===== config.mk =====
export PLATFORM = asap7
export DESIGN_NAME = uart_tx_arbiter
export DESIGN_NICKNAME = d
export VERILOG_FILES = /design/src/rtl/uart_pkg.sv /design/src/rtl/uart_tx_core.sv /design/src/rtl/uart_tx_arbiter.sv
export SDC_FILE = /design/constraint.sdc
export NUM_CORES = 1
export LEC_CHECK = 0
export BUFFER_PORTS_ARGS = -buffer_cell BUFx3_ASAP7_75t_R
export CAP_MARGIN = 20
export CORE_UTILIZATION = 40
export CORNER = BC
export DETAILED_ROUTE_END_ITERATION = 7
export PLACE_DENSITY_LB_ADDON = 0.2
export SYNTH_ARGS = -nofsm -noshare
export SYNTH_HDL_FRONTEND = slang
export SYNTH_HIERARCHICAL = 1
export SYNTH_MINIMUM_KEEP_SIZE = 0
export SYNTH_SLANG_ARGS = --single-unit

===== constraint.sdc =====
# times in ps, capacitances in fF
create_clock -name clk -period 217 [get_ports clk]
set_input_delay 32.55 -clock clk [delete_from_list [all_inputs] [get_ports clk]]
set_output_delay 32.55 -clock clk [all_outputs]
set_load 3 [all_outputs]

===== src/rtl/uart_pkg.sv =====
// Shared definitions for the UART transmit path: FSM state encoding,
// common baud divisors at 50 MHz and frame-length constants.
package uart_pkg;

    // Transmit FSM states; IDLE must stay at zero so a reset register reads IDLE.
    typedef enum logic [2:0] {
        ST_IDLE   = 3'd0,
        ST_START  = 3'd1,
        ST_DATA   = 3'd2,
        ST_PARITY = 3'd3,
        ST_STOP   = 3'd4
    } tx_state_t;

    // clk cycles per bit for a 50 MHz system clock.
    localparam int CLKS_921600 = 54;
    localparam int CLKS_115200 = 434;

    // Frame lengths in bit periods: start + 8 data + stop, plus optional parity.
    localparam int DATA_BITS         = 8;
    localparam int FRAME_BITS_PLAIN  = 10;
    localparam int FRAME_BITS_PARITY = 11;

    // Number of bit periods in one frame for a given parity setting.
    function automatic int frame_bits(input int parity_en);
        return (parity_en != 0) ? FRAME_BITS_PARITY : FRAME_BITS_PLAIN;
    endfunction

endpackage


===== src/rtl/uart_tx_core.sv =====
// Single-channel UART serialiser. A one-cycle load pulse in IDLE captures a
// byte; the core then drives start, 8 data bits LSB-first, optional parity
// and stop, each held CLKS_PER_BIT cycles. txd is registered so the pin never
// sees decode glitches; busy and state are decodes of the state register.
import uart_pkg::*;

module uart_tx_core #(
    parameter int CLKS_PER_BIT = CLKS_921600,
    parameter int PARITY_EN    = 0,
    parameter int PARITY_ODD   = 0
) (
    input  logic       clk,
    input  logic       rst,
    input  logic       load,
    input  logic [7:0] data,
    output logic       txd,
    output logic       busy,
    output tx_state_t  state
);

    localparam int TW = (CLKS_PER_BIT > 1) ? $clog2(CLKS_PER_BIT) : 1;
    localparam logic [TW-1:0] LAST_TICK = TW'(CLKS_PER_BIT - 1);

    tx_state_t     state_q, state_d;
    logic [TW-1:0] timer_q, timer_d;
    logic [2:0]    bit_q, bit_d;
    logic [7:0]    shreg_q, shreg_d;
    logic          par_q, par_d;
    logic          txd_q, txd_d;
    logic          bit_done;

    assign bit_done = (timer_q == LAST_TICK);

    // State, timer, shift register and line register; reset forces the line high.
    always_ff @(posedge clk or posedge rst) begin
        if (rst) begin
            state_q <= ST_IDLE;
            timer_q <= '0;
            bit_q   <= '0;
            shreg_q <= '0;
            par_q   <= 1'b0;
            txd_q   <= 1'b1;
        end else begin
            state_q <= state_d;
            timer_q <= timer_d;
            bit_q   <= bit_d;
            shreg_q <= shreg_d;
            par_q   <= par_d;
            txd_q   <= txd_d;
        end
    end

    // Next state and next line level; the timer restarts at every bit boundary.
    always_comb begin
        state_d = state_q;
        timer_d = '0;
        bit_d   = bit_q;
        shreg_d = shreg_q;
        par_d   = par_q;
        txd_d   = txd_q;
        if (state_q != ST_IDLE && !bit_done) begin
            timer_d = timer_q + TW'(1);
        end
        case (state_q)
            ST_IDLE: begin
                txd_d = 1'b1;
                if (load) begin
                    state_d = ST_START;
                    shreg_d = data;
                    par_d   = (^data) ^ (PARITY_ODD != 0);
                    txd_d   = 1'b0;
                end
            end
            ST_START: begin
                if (bit_done) begin
                    state_d = ST_DATA;
                    bit_d   = 3'd0;
                    txd_d   = shreg_q[0];
                end
            end
            ST_DATA: begin
                if (bit_done) begin
                    shreg_d = {1'b0, shreg_q[7:1]};
                    if (bit_q == 3'd7) begin
                        if (PARITY_EN != 0) begin
                            state_d = ST_PARITY;
                            txd_d   = par_q;
                        end else begin
                            state_d = ST_STOP;
                            txd_d   = 1'b1;
                        end
                    end else begin
                        bit_d = bit_q + 3'd1;
                        txd_d = shreg_q[1];
                    end
                end
            end
            ST_PARITY: begin
                if (bit_done) begin
                    state_d = ST_STOP;
                    txd_d   = 1'b1;
                end
            end
            ST_STOP: begin
                if (bit_done) begin
                    state_d = ST_IDLE;
                    txd_d   = 1'b1;
                end
            end
            default: begin
                state_d = ST_IDLE;
                txd_d   = 1'b1;
            end
        endcase
    end

    assign txd   = txd_q;
    assign busy  = (state_q != ST_IDLE);
    assign state = state_q;

endmodule


===== src/rtl/uart_tx_arbiter.sv =====
// Round-robin front end sharing one UART transmitter among N_REQ producers.
// Handshake: a byte moves on any cycle where req_valid[i] & req_ready[i] are
// both high; req_ready is combinational, one-hot, and only raised while the
// transmitter is idle. Producers may drop valid at any time before ready.
import uart_pkg::*;

module uart_tx_arbiter #(
    parameter int N_REQ        = 2,
    parameter int CLKS_PER_BIT = CLKS_921600,
    parameter int PARITY_EN    = 0,
    parameter int PARITY_ODD   = 0,
    localparam int GW          = (N_REQ > 1) ? $clog2(N_REQ) : 1
) (
    input  logic               clk,
    input  logic               rst,
    input  logic [N_REQ-1:0]   req_valid,
    input  logic [8*N_REQ-1:0] req_data,
    output logic [N_REQ-1:0]   req_ready,
    output logic               txd,
    output logic               busy,
    output logic [GW-1:0]      grant_id
);

    logic [GW-1:0] last_q;
    logic [GW-1:0] grant_q;
    logic [GW-1:0] winner;
    logic [GW-1:0] cand;
    logic          found;
    logic          load;
    logic [7:0]    load_data;
    tx_state_t     core_state;

    // Pick the first valid requester searching upward from the one after the last grant.
    always_comb begin
        winner    = '0;
        cand      = '0;
        found     = 1'b0;
        req_ready = '0;
        load_data = '0;
        for (int k = 0; k < N_REQ; k++) begin
            cand = GW'((int'(last_q) + 1 + k) % N_REQ);
            if (!found && req_valid[cand]) begin
                found  = 1'b1;
                winner = cand;
            end
        end
        load = !rst && (core_state == ST_IDLE) && found;
        if (load) begin
            req_ready[winner] = 1'b1;
        end
        for (int k = 0; k < N_REQ; k++) begin
            if (winner == GW'(k)) begin
                load_data = req_data[8*k +: 8];
            end
        end
    end

    // Round-robin pointer and visible grant; reset gives requester 0 top priority.
    always_ff @(posedge clk or posedge rst) begin
        if (rst) begin
            last_q  <= GW'(N_REQ - 1);
            grant_q <= '0;
        end else if (load) begin
            last_q  <= winner;
            grant_q <= winner;
        end
    end

    assign grant_id = grant_q;

    uart_tx_core #(
        .CLKS_PER_BIT (CLKS_PER_BIT),
        .PARITY_EN    (PARITY_EN),
        .PARITY_ODD   (PARITY_ODD)
    ) u_core (
        .clk   (clk),
        .rst   (rst),
        .load  (load),
        .data  (load_data),
        .txd   (txd),
        .busy  (busy),
        .state (core_state)
    );

endmodule


; ---- Yosys cells after proc, flatten, opt, wreduce, memory -nomap -nowiden
; Index checks and enable logic that the tools add are counted.
[word_totals]
word_cells = 78
regBits = 23
in_bits = 20
[op_classes]
n_addsub = 4
eq_ne = 14
n_reduce_logical = 17
order_cmp = 4
muxes = 32
[ops]
columns = cell, n
row1 = 2-to-1 mux 3 bit, 8
row2 = 2-to-1 mux 8 bit, 3
row3 = one-hot mux 8 bit (2 select lines), 1
row4 = one-hot mux 3 bit (5 select lines), 1
row5 = 2-to-1 mux 1 bit, 14
row6 = inequality test 2 x 1 -> 1 bit (second input constant), 6
row7 = adder 6 x 1 -> 6 bit (second input constant), 1
row8 = equality test 3 x 2 -> 1 bit (second input constant), 2
row9 = equality test 3 bit (second input constant), 2
row10 = equality test 6 bit (second input constant), 1
row11 = < comparator 1 x 2 -> 1 bit (second input constant), 3
row12 = 2-to-1 mux 6 bit, 1
row13 = one-hot mux 3 bit (2 select lines), 1
row14 = AND reduction 3 bit, 2
row15 = AND reduction 6 bit, 1
row16 = logical AND 1 bit, 5
row17 = inequality test 2 bit (second input constant), 2
row18 = one-hot mux 1 bit (4 select lines), 1
row19 = AND reduction 4 bit, 1
row20 = nonzero test 2 bit, 2
row21 = adder 3 x 1 -> 3 bit (second input constant), 1
row22 = equality test 3 x 1 -> 1 bit (second input constant), 1
row23 = zero test 1 bit, 3
row24 = zero test 3 bit, 1
row25 = other kinds (6), 7

; ---- Depth between registers and ports, before layout
; Gate-level depths: netlist (run 1).
[logic_depth]
ltp_word = 12
mapped_depth = 9
ltp_nobuf = 8

; ---- Modules after synthesis
; The synthesis (run 1) kept the hierarchy.
[modules_own_cells]
columns = mod, cells_each, seq_area_each_um2, n_inst, area_each_um2
row1 = uart_tx_core, 133, 7.961, 1, 18.356
row2 = uart_tx_arbiter, 33, 0.758, 1, 3.645

; ---- Worst setup path after synthesis (run 1)
; Ideal clock, no wire load.
[synth_timing]
kind = register -> register
from = register u_core.state_q[1] (netlist: u_core/state[1])
to = register u_core.shreg_q[1]
path_slack_ps = 6.7
t_arrival_ps = 194.9
path_stages_with_launch = 8
setup_time_ps = 15.4
required_ps = 201.6
path_cell_list = DFFASRHQNx1 > INVx1 > OR4x1 > AO21x1 > INVx1 > NAND2x1 > OA211x2 > AOI21x1
[synth_via]
elab_chain_cells = 5
word_cells_on_any_way = 9
classes_between = eq/ne (3) / mux (1) / reduce/logical (5)
[synth_lines]
columns = item, line_no
row1 = "start, declared", uart_tx_core.sv:24  ; tx_state_t state_q, state_d;
row2 = "start signal, assigned", uart_tx_core.sv:44  ; state_q <= state_d;
row3 = zero test 3 bit, uart_tx_arbiter.sv:47  ; load = !rst && (core_state == ST_IDLE) && found;
row4 = logical AND 1 bit (2 in a row), uart_tx_arbiter.sv:47
row5 = named net load, uart_tx_arbiter.sv:29  ; logic load;
row6 = inequality test 2 bit (no line), -
row7 = AND reduction 3 bit (no line), -
row8 = "end signal, assigned", uart_tx_core.sv:47  ; shreg_q <= shreg_d;
row9 = "end, declared", uart_tx_core.sv:27  ; logic [7:0] shreg_q, shreg_d;
; The timed path passes the listed nets, and every way through them passes these cells.
; A chain may end at the register's enable or synchronous reset.

; ---- Worst setup path in the final report (run 1)
[layout_timing]
from = register u_core.state_q[1] (netlist: u_core/state[1])
to = output busy
[layout_via]
elab_chain_cells = 1
[layout_lines]
columns = item, line_no
row1 = nonzero test 3 bit, uart_tx_core.sv:118  ; assign busy = (state_q != ST_IDLE);
row2 = "end, declared", uart_tx_arbiter.sv:20  ; output logic busy,
; No other way between the ends.

==> results.md, run 1 <==
* Status: finished clean
* Number of distinct library cells after synthesis at 27
* Wire length on M2 at 163 microns
* Hold violation total from the final report at 0
* Data required, critical path at 184 ps
* Slowest CP cell: DFFASRHQNx1
* Cells after Synth at 166
* Slew @ Worst Pin at 138 ps
* Wire length of the first global-routing pass at 714 microns
* Initial DRC count at 46
* Via count at 1698
* Critical path cell sequence: BUFx3 > AND3x1 > INVx1 > BUFx3
* Nature of the critical path endpoint: output port
* Via count of the first global-routing pass at 1606
* Pin count of the biggest net entering global routing at 22
* Hpwl dp at 328 microns
* Final weighted congestion in routability-driven placement at 0.526
* Register-to-register setup slack at 12 ps
* Top_reg_cell synth: DFFASRHQNx1
* Total die area at 88.7 sq um
* Starting utilization of the core area at 41.1%
* Slew HR at 57.0%
* Critical path fanouts, max at 13
* Sort of element at the start of the critical path: flip-flop
* Area fraction in compound gates after synthesis at 32.5%
* Number of storage elements in the synthesis netlist at 23
* Hold Crit Class: input port to async pin
* Top layer reached by signal wires: M5
* Area growth syn-to-layout at 22.9%
* H-tree levels at 1
* Total track usage at 6.15%
* Part of the Yosys area used for sequential elements at 39.6%
* Max IR drop VDD at 3.83 mV
* Number of nets with antenna violations after detailed routing at 0
* Post-synthesis cell area at 22.0 sq um
* Simple-Gate Fraction of Synth Area at 17.8%
* Number of buffer cells added on primary ports at 24
* Largest incremental delay on the critical path at 47 ps
* Wire length on M3 at 210 microns
* Setup total negative slack at 0 ps
* Clock insertion delay at the later pin of the skew report at 38 ps
* Clock buffers created by TritonCTS at 3
* Total power per unit cell area at 24200 nW/um^2
* Count of endpoints failing setup in the final report at 0
* Die boundary width at 9.42 microns
* Max Transition Viols Final at 0
* Overflow after GRT at 0
* Sum of buffers and inverters on the critical path at 3
* Clock sink total at 23
* Number of warnings reported in the yosys synthesis log at 33
* Clock tree from TritonCTS: built
* Post-synthesis adder-cell area fraction at 0%
* Core Box Area at 53.5 sq um
* FP Rows at 27
* Share of flip-flops with an asynchronous set or reset at 100%
* F_max at 4.77 GHz
* Most common cell on crit path: BUFx3
* Layout Nets at 238
* Share of post-route cells with drive strength above 1 at 35.5%
* Fin crit period at 210 ps
* Clock-pin slew on the worst setup and hold paths at 32 ps
* Class of the most critical setup path: flip-flop to output port
* Post-synthesis area per instance at 0.133 sq um
* First-pass iteration count of the detailed router at 3
* Area share of xor/xnor cells in the synthesized design at 2.19%
* Final period utilization at 96.6%
* Die Ht at 9.42 microns
* CP arrival at 177 ps
* Vias per Instance at 6.27
* Clock tree buffer depth at 2
* Setup clock skew after layout at 3.53 ps
* Routed length on M4 at 35 microns
* Final hold slack at 12.2 ps
* Leakage at 0.0134 uW
* Drc violations at 0
* Main combinational cell family by area after synthesis: compound AO/OA/AOI/OAI gates
* Number of top-level pins at 25
* Kind of cell adding the most delay to the critical path: buffers and inverters
* Average detailed-routed wire length per instance at 1.53 microns
* Final wirelength at 415 microns
* Diodes inserted at 0
* Root Driver: BUFx2
* Setup Fix Bufs, Post-CTS at 0
* Number of max-cap violations at 0
* Unrepaired setup endpoints after global routing: no
[report_power, final]
group / leakage, uW / switching (uW) / internal (uW)
Combinational: 0.0106 / 143 / 166
Clock: 0.000196 / 55.4 / 22.3
Sequential: 0.00260 / 51.5 / 215
[stage by stage]
| stage | cell area [sq um] | setup WS (ps) | utilization, % | total power, uW | std cells |
|---|---|---|---|---|---|
| floorplan | 22.9 | 6.71 | - | 522 | 187 |
| global placement | 26.6 | 22.7 | 49.6 | 574 | 265 |
| detailed placement | 26.6 | 19.4 | 49.6 | 579 | 265 |
| CTS | 27.0 | 6.89 | 50.5 | 655 | 271 |
| global route | 27.0 | 0.0800 | 50.5 | 676 | 271 |
| finish | 27.0 | 7.31 | 50.5 | 654 | 271 |
[sequential cells by signal, indices dropped and copies added (netlist names)]
signal / cells
u_core/state: 3
last_q: 1
grant_id: 1
u_core/timer_q: 6
u_core/txd: 1
u_core/bit_q: 3
u_core/shreg_q: 8
[final cells by class]
type | count | area [sq um]
Clock inverter | 1 | 0.0875
Clock buffer | 3 | 0.219
Sequential cell | 23 | 8.72
Inverter | 23 | 1.04
Multi-Input combinational cell | 111 | 11.5
Fill cell | 284 | 26.5
Tap cell | 54 | 1.57
Tie cell | 23 | 1.01
Timing Repair Buffer | 33 | 2.86
[cells in the final DEF, fill, tap and decap left out, drive strengths merged, types with 2 or more instances in the layout]
cell       instances
AOI211             2
AND2               7
NAND2              8
INV               24
XOR2               3
AND3               6
OR2                3
DFFASRHQN         23
OAI21              5
AND4               4
OR3               13
AO21              20
OA21               8
AOI21              9
TIEHI             23
AO221              2
BUF               36
OA211             16
[path summary, 6_finish.rpt]
kind,startpoint,end,cells past startpoint
setup / recovery,u_core/state[1],busy,4
hold / removal,rst,grant_id,4
setup reg to reg,u_core/state[0],u_core/shreg_q[7],7
hold reg to reg,u_core/shreg_q[7],u_core/shreg_q[7],1
max in group asynchronous,rst,u_core/txd,3
min in group clk,req_data[7],u_core/shreg_q[7],5
[routing by layer]
metal  global-route usage (%)  vias up
M7                          0        -
M5                       1.17        0
M1                          -      665
M6                          0        0
M2                       13.0      957
M4                       2.89        6
M3                       12.7       70
[synthesized netlist by cell type, types with 3 or more instances]
library cell	n	area, sq um
XOR2x2	3	0.481
BUFx2	3	0.219
AOI21x1	9	1.05
BUFx3	3	0.262
OAI21x1	5	0.583
OA21x2	8	0.816
DFFASRHQNx1	23	8.72
AND3x1	6	0.525
AND4x1	4	0.408
INVx1	22	0.962
OR2x2	3	0.262
OR3x1	13	1.14
AND2x2	7	0.612
OA211x2	16	1.87
AO21x1	18	1.57
NAND2x1	8	0.700
[worst register-to-register path, delay by kind of cell (launching register included)]
family	cells	stage delay, ps
compound gates	3	74
flops	1	48
simple gates	2	45
buf+inv	2	24
[timing repair]
| action | 4_1_cts | 5_1_grt |
|---|---|---|
| hold buffers | 2 | 0 |
| gates resized for setup | 0 | 0 |
| endpoints found under the hold margin | 2 | 0 |
[kinds of logic (layout without fill, tap and decap cells)]
family,after synthesis,in the layout
DFF,23,23
xor gates and xnor gates,3,3
other,2,23
AOI/OAI and AO/OA,65,65
buffers and inverters,30,60
and+or+nand+nor,43,43
Note: power is estimated with default switching activity, not from simulation.
==> inputs of run 2 (changes only) <==
SYNTH_HIERARCHICAL = default   (was 1)
SYNTH_MINIMUM_KEEP_SIZE = default   (was 0)
clock period = 170 ps   (was 217 ps; I/O delays follow)
==> run 2 against run 1 <==
Compared with the run above:
- cell area up 12%
- synthesized cell count decreased by 10%
- via count decreased by 0.94%
- the run now ends with negative setup slack unresolved
- worst hold slack got worse by 7.2 ps
- critical path depth grew 1
- largest cell class unchanged
- critical endpoint is now req_ready[1]
==> results.md, run 2 <==
* Number of warnings reported in the yosys synthesis log at 1
* Clock insertion delay at the later pin of the skew report at 38 ps
* Kind of cell adding the most delay to the critical path: simple AND/OR/NAND/NOR gates
* Critical path cell sequence: NAND3x2 > OR3x2 > OR2x6 > INVx3 > BUFx6f
* Clock buffers created by TritonCTS at 3
* CTS Hold Buffers Added at 0
* F_max at 5.10 GHz
* Largest area contributor in the synthesized netlist: DFFASRHQNx1
* Post-synthesis area per instance at 0.148 sq um
* Number of nets with antenna violations after detailed routing at 0
* CP arrival at 171 ps
* GR peak layer: M3
* Placed instance count at 263
* Via count at 1682
* Violated checks: negative setup slack
* Number of buffer cells added on primary ports at 24
* Capture point of the worst reg-to-reg path: u_core.shreg_q[7]
* Number of max-cap violations at 0
* Area fraction of the dominant cell type after synthesis at 39.6%
* Initial DRC count at 60
* Average detailed-routed wire length per instance at 1.59 microns
* Status: finished with violations
* Slew @ Worst Pin at 56.0 ps
* Sort of element at the start of the critical path: flip-flop
* Final weighted congestion in routability-driven placement at 0.549
* Clock tree buffer depth at 2
* Nature of the critical path endpoint: output port
* Post-synthesis cell area at 22.0 sq um
* Area growth syn-to-layout at 37.0%
* DP Area at 28.1 sq um
* Final wirelength at 442 microns
* Fin crit period at 196 ps
* Max Transition Viols Final at 0
* Share of post-route cells with drive strength above 1 at 51.8%
* Sum of buffers and inverters on the critical path at 2
* Number of distinct library cells after synthesis at 34
* Final Util at 56.3%
* Via count of the first global-routing pass at 1605
* Register containing the most flip-flops in the final layout: u_core.shreg_q
* Root Driver: BUFx2
* Crit path setup slack, layout at -26.1 ps
* Pwr Total at 632 uW
* Largest incremental delay on the critical path at 55 ps
* Leakage at 0.0171 uW
* Hpwl dp at 336 microns
* Finished layout cell area at 30.2 sq um
* Die Ht at 9.42 microns
* Number of cells on the worst reg-to-reg path at 6
* Slew HR at 82.5%
* Count of endpoints failing setup in the final report at 13
* Total die area at 88.7 sq um
* Part of the Yosys area used for sequential elements at 39.6%
* Core Box Area at 53.5 sq um
* Clock tree from TritonCTS: built
* Die boundary width at 9.42 microns
* Clock sink total at 23
* Wire length of the first global-routing pass at 719 microns
* First-pass iteration count of the detailed router at 4
* FP Rows at 27
* Top_reg_cell synth: DFFASRHQNx1
* Max IR drop VDD at 5.65 mV
* Most frequently used cell type in the post-synthesis netlist: DFFASRHQNx1
* Setup clock skew after layout at 4.97 ps
* Total power per unit cell area at 21000 nW/um^2
* Max FFs per register at 8
* Overflow after GRT at 0
* Most used cells in the layout excluding fill and tap cells: BUFx3 (50), DFFASRHQNx1 (23), TIEHIx1 (23)
* Post-synth top cells: DFFASRHQNx1 (23), INVx1 (19), AND2x2 (14)
* Cells after Synth at 149
* Number of top-level pins at 25
* M4 demand-to-capacity share in global routing at 2.38%
* Number of standard cells in the final layout excluding fillers at 278
* Clock-pin slew on the worst setup and hold paths at 32 ps
* Class of the most critical setup path: flip-flop to output port
* Hold violation total from the final report at 0
* Diodes inserted at 0
* Hold Crit Class: input port to async pin
* Unrepaired setup endpoints after global routing: yes
* Total track usage at 6.30%
* Top area cells in the synthesized netlist: DFFASRHQNx1 (40%), AO31x2 (8.5%), AND2x2 (5.6%)
* Global-route track usage on M2 at 13.2%
* Starting utilization of the core area at 41.1%
* M3 routing resource usage after global routing at 13.2%
* Layout Nets at 245
* Share of flip-flops with an asynchronous set or reset at 100%
* Register-to-register setup slack at -14 ps
* Most common cell after layout, fill and taps aside: BUFx3
* Pin count of the biggest net entering global routing at 24
* Final period utilization at 115%
* Largest regs: u_core.shreg_q: 8 flops, u_core.timer_q: 6 flops
* Number of storage elements in the synthesis netlist at 23
* Slowest CP cell: DFFASRHQNx1
* Pre-CTS WS at -6.71 ps
* Critical path fanouts, max at 3
* Data required, critical path at 145 ps
* Drc violations at 0
* H-tree levels at 1
* Vias per Instance at 6.05
* Worst flop-to-flop path startpoint: u_core.state[1]
==> run 2: cell types whose count changed after synthesis, sizes merged, moves of 2 or more <==
cell,delta
NAND2,+2
AOI211,-2
INV,-3
AO21,-14
AOI21,-8
OR3,-6
NOR2,+2
OA211,-6
OA21,-7
AND2,+7
OAI21,+2
AO31,+8
AO221,+6
==> run 2: cell families (layout without fill, tap and decap cells) <==
kind of cell              count (synthesis)  after routing  synth area share, %
DFF                                      23             23                 39.6
and+or+nand+nor                          49             49                 21.7
other                                     1             23                0.199
buffers and inverters                    28             81                 7.55
AOI/OAI and AO/OA                        44             44                 28.0
xor gates and xnor gates                  4              4                 2.92
==> run 2: per-stage QoR <==
| step | hold slack [ps] | setup TNS (ps) |
|---|---|---|
| after floorplan | 36.9 | -82.9 |
| final | 5.04 | -173 |
| after global placement | 38.1 | -31.6 |
| after CTS | 8.40 | -122 |
| after global routing | 6.42 | -232 |
| after detailed placement | 39.1 | -46.8 |
==> run 2: worst max path at each step <==
stage	start	to	slack, ps	cells after the start
detailed placement	u_core.state[2]	u_core.shreg_q[1]	-7	5
global placement	u_core.state[2]	u_core.shreg_q[0]	-5	5
finish	u_core.state[0]	req_ready[1]	-26	5
CTS	u_core.state[0]	req_ready[1]	-26	5
global route	u_core.state[0]	req_ready[1]	-31	5
floorplan	u_core.timer_q[0]	u_core.shreg_q[0]	-11	4
==> run 2: routing by layer <==
metal,routed length (microns),share of wire [%],vias to the layer above
M1,-,-,652
M2,160,36,930
M3,234,53,91
M4,41,9.3,9
M5,5,1.1,0
M6,0,0,0
M7,0,0,-
==> run 2: worst register-to-register path, delay by kind of cell, from the launching register on <==
kind | cells | stage delay (ps)
buffers and inverters | 3 | 53
AOI/OAI and AO/OA | 2 | 30
DFF | 1 | 56
and+or+nand+nor | 1 | 31
==> run 2: where the power goes <==
part	total, uW	switching, uW	internal, uW	leakage, uW
Combinational	273	116	157	0.0142
Clock	129	64.7	64.0	0.000359
Sequential	231	32.1	199	0.00247
==> run 2: area by class of cell <==
| cell class | count | area (sq um) |
|---|---|---|
| Fill cell | 264 | 23.4 |
| Tie cell | 23 | 1.01 |
| Sequential cell | 23 | 8.72 |
| Clock buffer | 4 | 0.452 |
| Timing Repair Buffer | 57 | 5.39 |
| Inverter | 20 | 0.948 |
| Tap cell | 54 | 1.57 |
| Multi-Input combinational cell | 97 | 12.1 |
==> run 2: what timing repair did <==
| action | 4_1_cts | 5_1_grt |
|---|---|---|
| setup endpoints to repair | 14 | 16 |
| resized for setup | 9 | 9 |
| setup buffers | 7 | 6 |
| pin swaps | 5 | 10 |
| gates cloned | 1 | 0 |
==> inputs of run 3 (changes only) <==
--- a/constraint.sdc
+++ b/constraint.sdc
@@ -4,2 +4,2 @@
 set_output_delay 25.5 -clock clk [all_outputs]
-set_load 3 [all_outputs]
+set_load 2 [all_outputs]
==> run 3 against run 2 <==
Compared with the run above:
- the flow still finishes with violations (negative setup slack)
- largest power group unchanged
- clock-buffer cell count unchanged
- non-clock buffer count fell by 1
- clock power shrank 29%
==> results.md, run 3 (same netlist as run 2, synthesis figures left out) <==
* Max Transition Viols Final at 0
* Final weighted congestion in routability-driven placement at 0.560
* Overflow after GRT at 0
* Number of max-cap violations at 0
* Class of the most critical setup path: flip-flop to output port
* H-tree levels at 1
* Total power per unit cell area at 19700 nW/um^2
* Max IR drop VDD at 3.81 mV
* F_max at 5.14 GHz
* Data required, critical path at 145 ps
* Via count at 1647
* Clock-pin slew on the worst setup and hold paths at 28 ps
* Number of top-level pins at 25
* Kind of cell adding the most delay to the critical path: simple AND/OR/NAND/NOR gates
* Slew HR at 83.2%
* Average detailed-routed wire length per instance at 1.54 microns
* Number of standard cells in the final layout excluding fillers at 277
* Hpwl dp at 340 microns
* Placed instance count at 263
* FP Rows at 27
* Total die area at 88.7 sq um
* Slowest CP cell: DFFASRHQNx1
* Area growth syn-to-layout at 35.9%
* Drc violations at 0
* Setup clock skew after layout at 3.25 ps
* Most used cells in the layout excluding fill and tap cells: BUFx3 (47), DFFASRHQNx1 (23), TIEHIx1 (23)
* Number of buffer cells added on primary ports at 24
* Share of post-route cells with drive strength above 1 at 51.1%
* Max FFs per register at 8
* First-pass iteration count of the detailed router at 4
* Violated checks: negative setup slack
* Setup total negative slack at -162 ps
* Clock tree buffer depth at 2
* Count of endpoints failing setup in the final report at 13
* Critical path fanouts, max at 3
* Fin crit period at 194 ps
* Unrepaired setup endpoints after global routing: yes
* Most common cell after layout, fill and taps aside: BUFx3
* Register-to-register setup slack at -15 ps
* Clock sink total at 23
* Total track usage at 6.20%
* Status: finished with violations
* Slew @ Worst Pin at 53.8 ps
* Nature of the critical path endpoint: output port
* Final Util at 55.9%
* Layout fillers at 278
* Core Box Area at 53.5 sq um
* Critical path cell sequence: NAND3x2 > OR3x2 > OR2x2 > INVx2 > BUFx3
* Leakage at 0.0169 uW
* Clock tree from TritonCTS: built
* Die Ht at 9.42 microns
* Pwr Total at 590 uW
* Wire length of the first global-routing pass at 714 microns
* Clock buffers created by TritonCTS at 3
* Crit path setup slack, layout at -24.4 ps
* Hold violation total from the final report at 0
* Via count of the first global-routing pass at 1625
* Largest incremental delay on the critical path at 56 ps
* Final hold slack at 8.57 ps
* Final period utilization at 114%
* Final wirelength at 426 microns
* Number of nets with antenna violations after detailed routing at 0
* Starting utilization of the core area at 41.1%
* Initial DRC count at 72
* Largest regs: u_core.shreg_q: 8 flops, u_core.timer_q: 6 flops
* Die boundary width at 9.42 microns
* Pin count of the biggest net entering global routing at 24
* Layout Nets at 244
* Register containing the most flip-flops in the final layout: u_core.shreg_q
* Root Driver: BUFx2
* Clock insertion delay at the later pin of the skew report at 35 ps
* Diodes inserted at 0
* CTS Hold Buffers Added at 0
* Sort of element at the start of the critical path: flip-flop
* Hold Crit Class: input port to async pin
* Vias per Instance at 5.95
* CP arrival at 169 ps
* Sum of buffers and inverters on the critical path at 2
run 3: cell types whose count changed in the layout (fill, tap and decap cells not counted):
cell    previous run  this run
INVx3              1         0
INVx1             16        17
BUFx6f             7         9
BUFx12             1         0
OR2x6              1         0
BUFx3             50        47
OR2x2              2         3
BUFx2              3         4
run 3: per-stage QoR:
step                      worst slack [ps]  instance area [sq um]
after CTS                            -25.0                   28.9
after floorplan                      -11.3                   23.1
final                                -24.4                   29.9
after global routing                 -28.5                   29.9
after global placement               -1.85                   28.1
after detailed placement             -4.76                   28.1
run 3: layout make-up:
cell class / count / area, sq um / share of cell area (%)
multi-input combinational: 97 / 12.0 / 40.0
timing repair buffer: 56 / 5.42 / 18.1
sequential: 23 / 8.72 / 29.2
clock buffer: 4 / 0.292 / 0.975
inverter: 20 / 0.919 / 3.07
tie: 23 / 1.01 / 3.36
tap: 54 / 1.57 / 5.27
run 3: worst paths after layout:
| check | startpoint | end | depth (start not counted) |
|---|---|---|---|
| max in group asynchronous | rst | u_core.txd | 3 |
| min in group clk | req_data[7] | u_core.shreg_q[7] | 3 |
| worst min register to register | grant_id | grant_id | 1 |
| worst min-delay path | rst | u_core.state[1] | 3 |
| worst max-delay path | u_core.state[0] | req_ready[1] | 5 |
| worst max register to register | u_core.state[0] | u_core.shreg_q[4] | 7 |
run 3: timing repair:
| item | CTS | global route |
|---|---|---|
| endpoints found under the setup margin | 13 | 17 |
| resized for setup | 5 | 11 |
| setup buffers | 4 | 6 |
| pin swaps | 9 | 9 |
| cloned | 0 | 0 |
run 3: worst register-to-register path: cells and delay by family, from the launching register on:
family,cells,stage delay (ps)
AO/OA/AOI/OAI,2,38
buffers and inverters,3,39
flip-flops,1,57
AND/OR/NAND/NOR,2,39
run 3: layer usage:
metal,part of all wire [%],routed length (microns),GRT usage [%]
M6,0,0,0
M7,0,0,0
M3,53,227,13.0
M2,38,162,13.4
M5,1.2,5,1.17
M4,7.3,31,2.33
run 3: power breakdown:
part,internal [uW],switching [uW]
sequential,199,33.2
combinational,156,110
clock,31.6,60.6
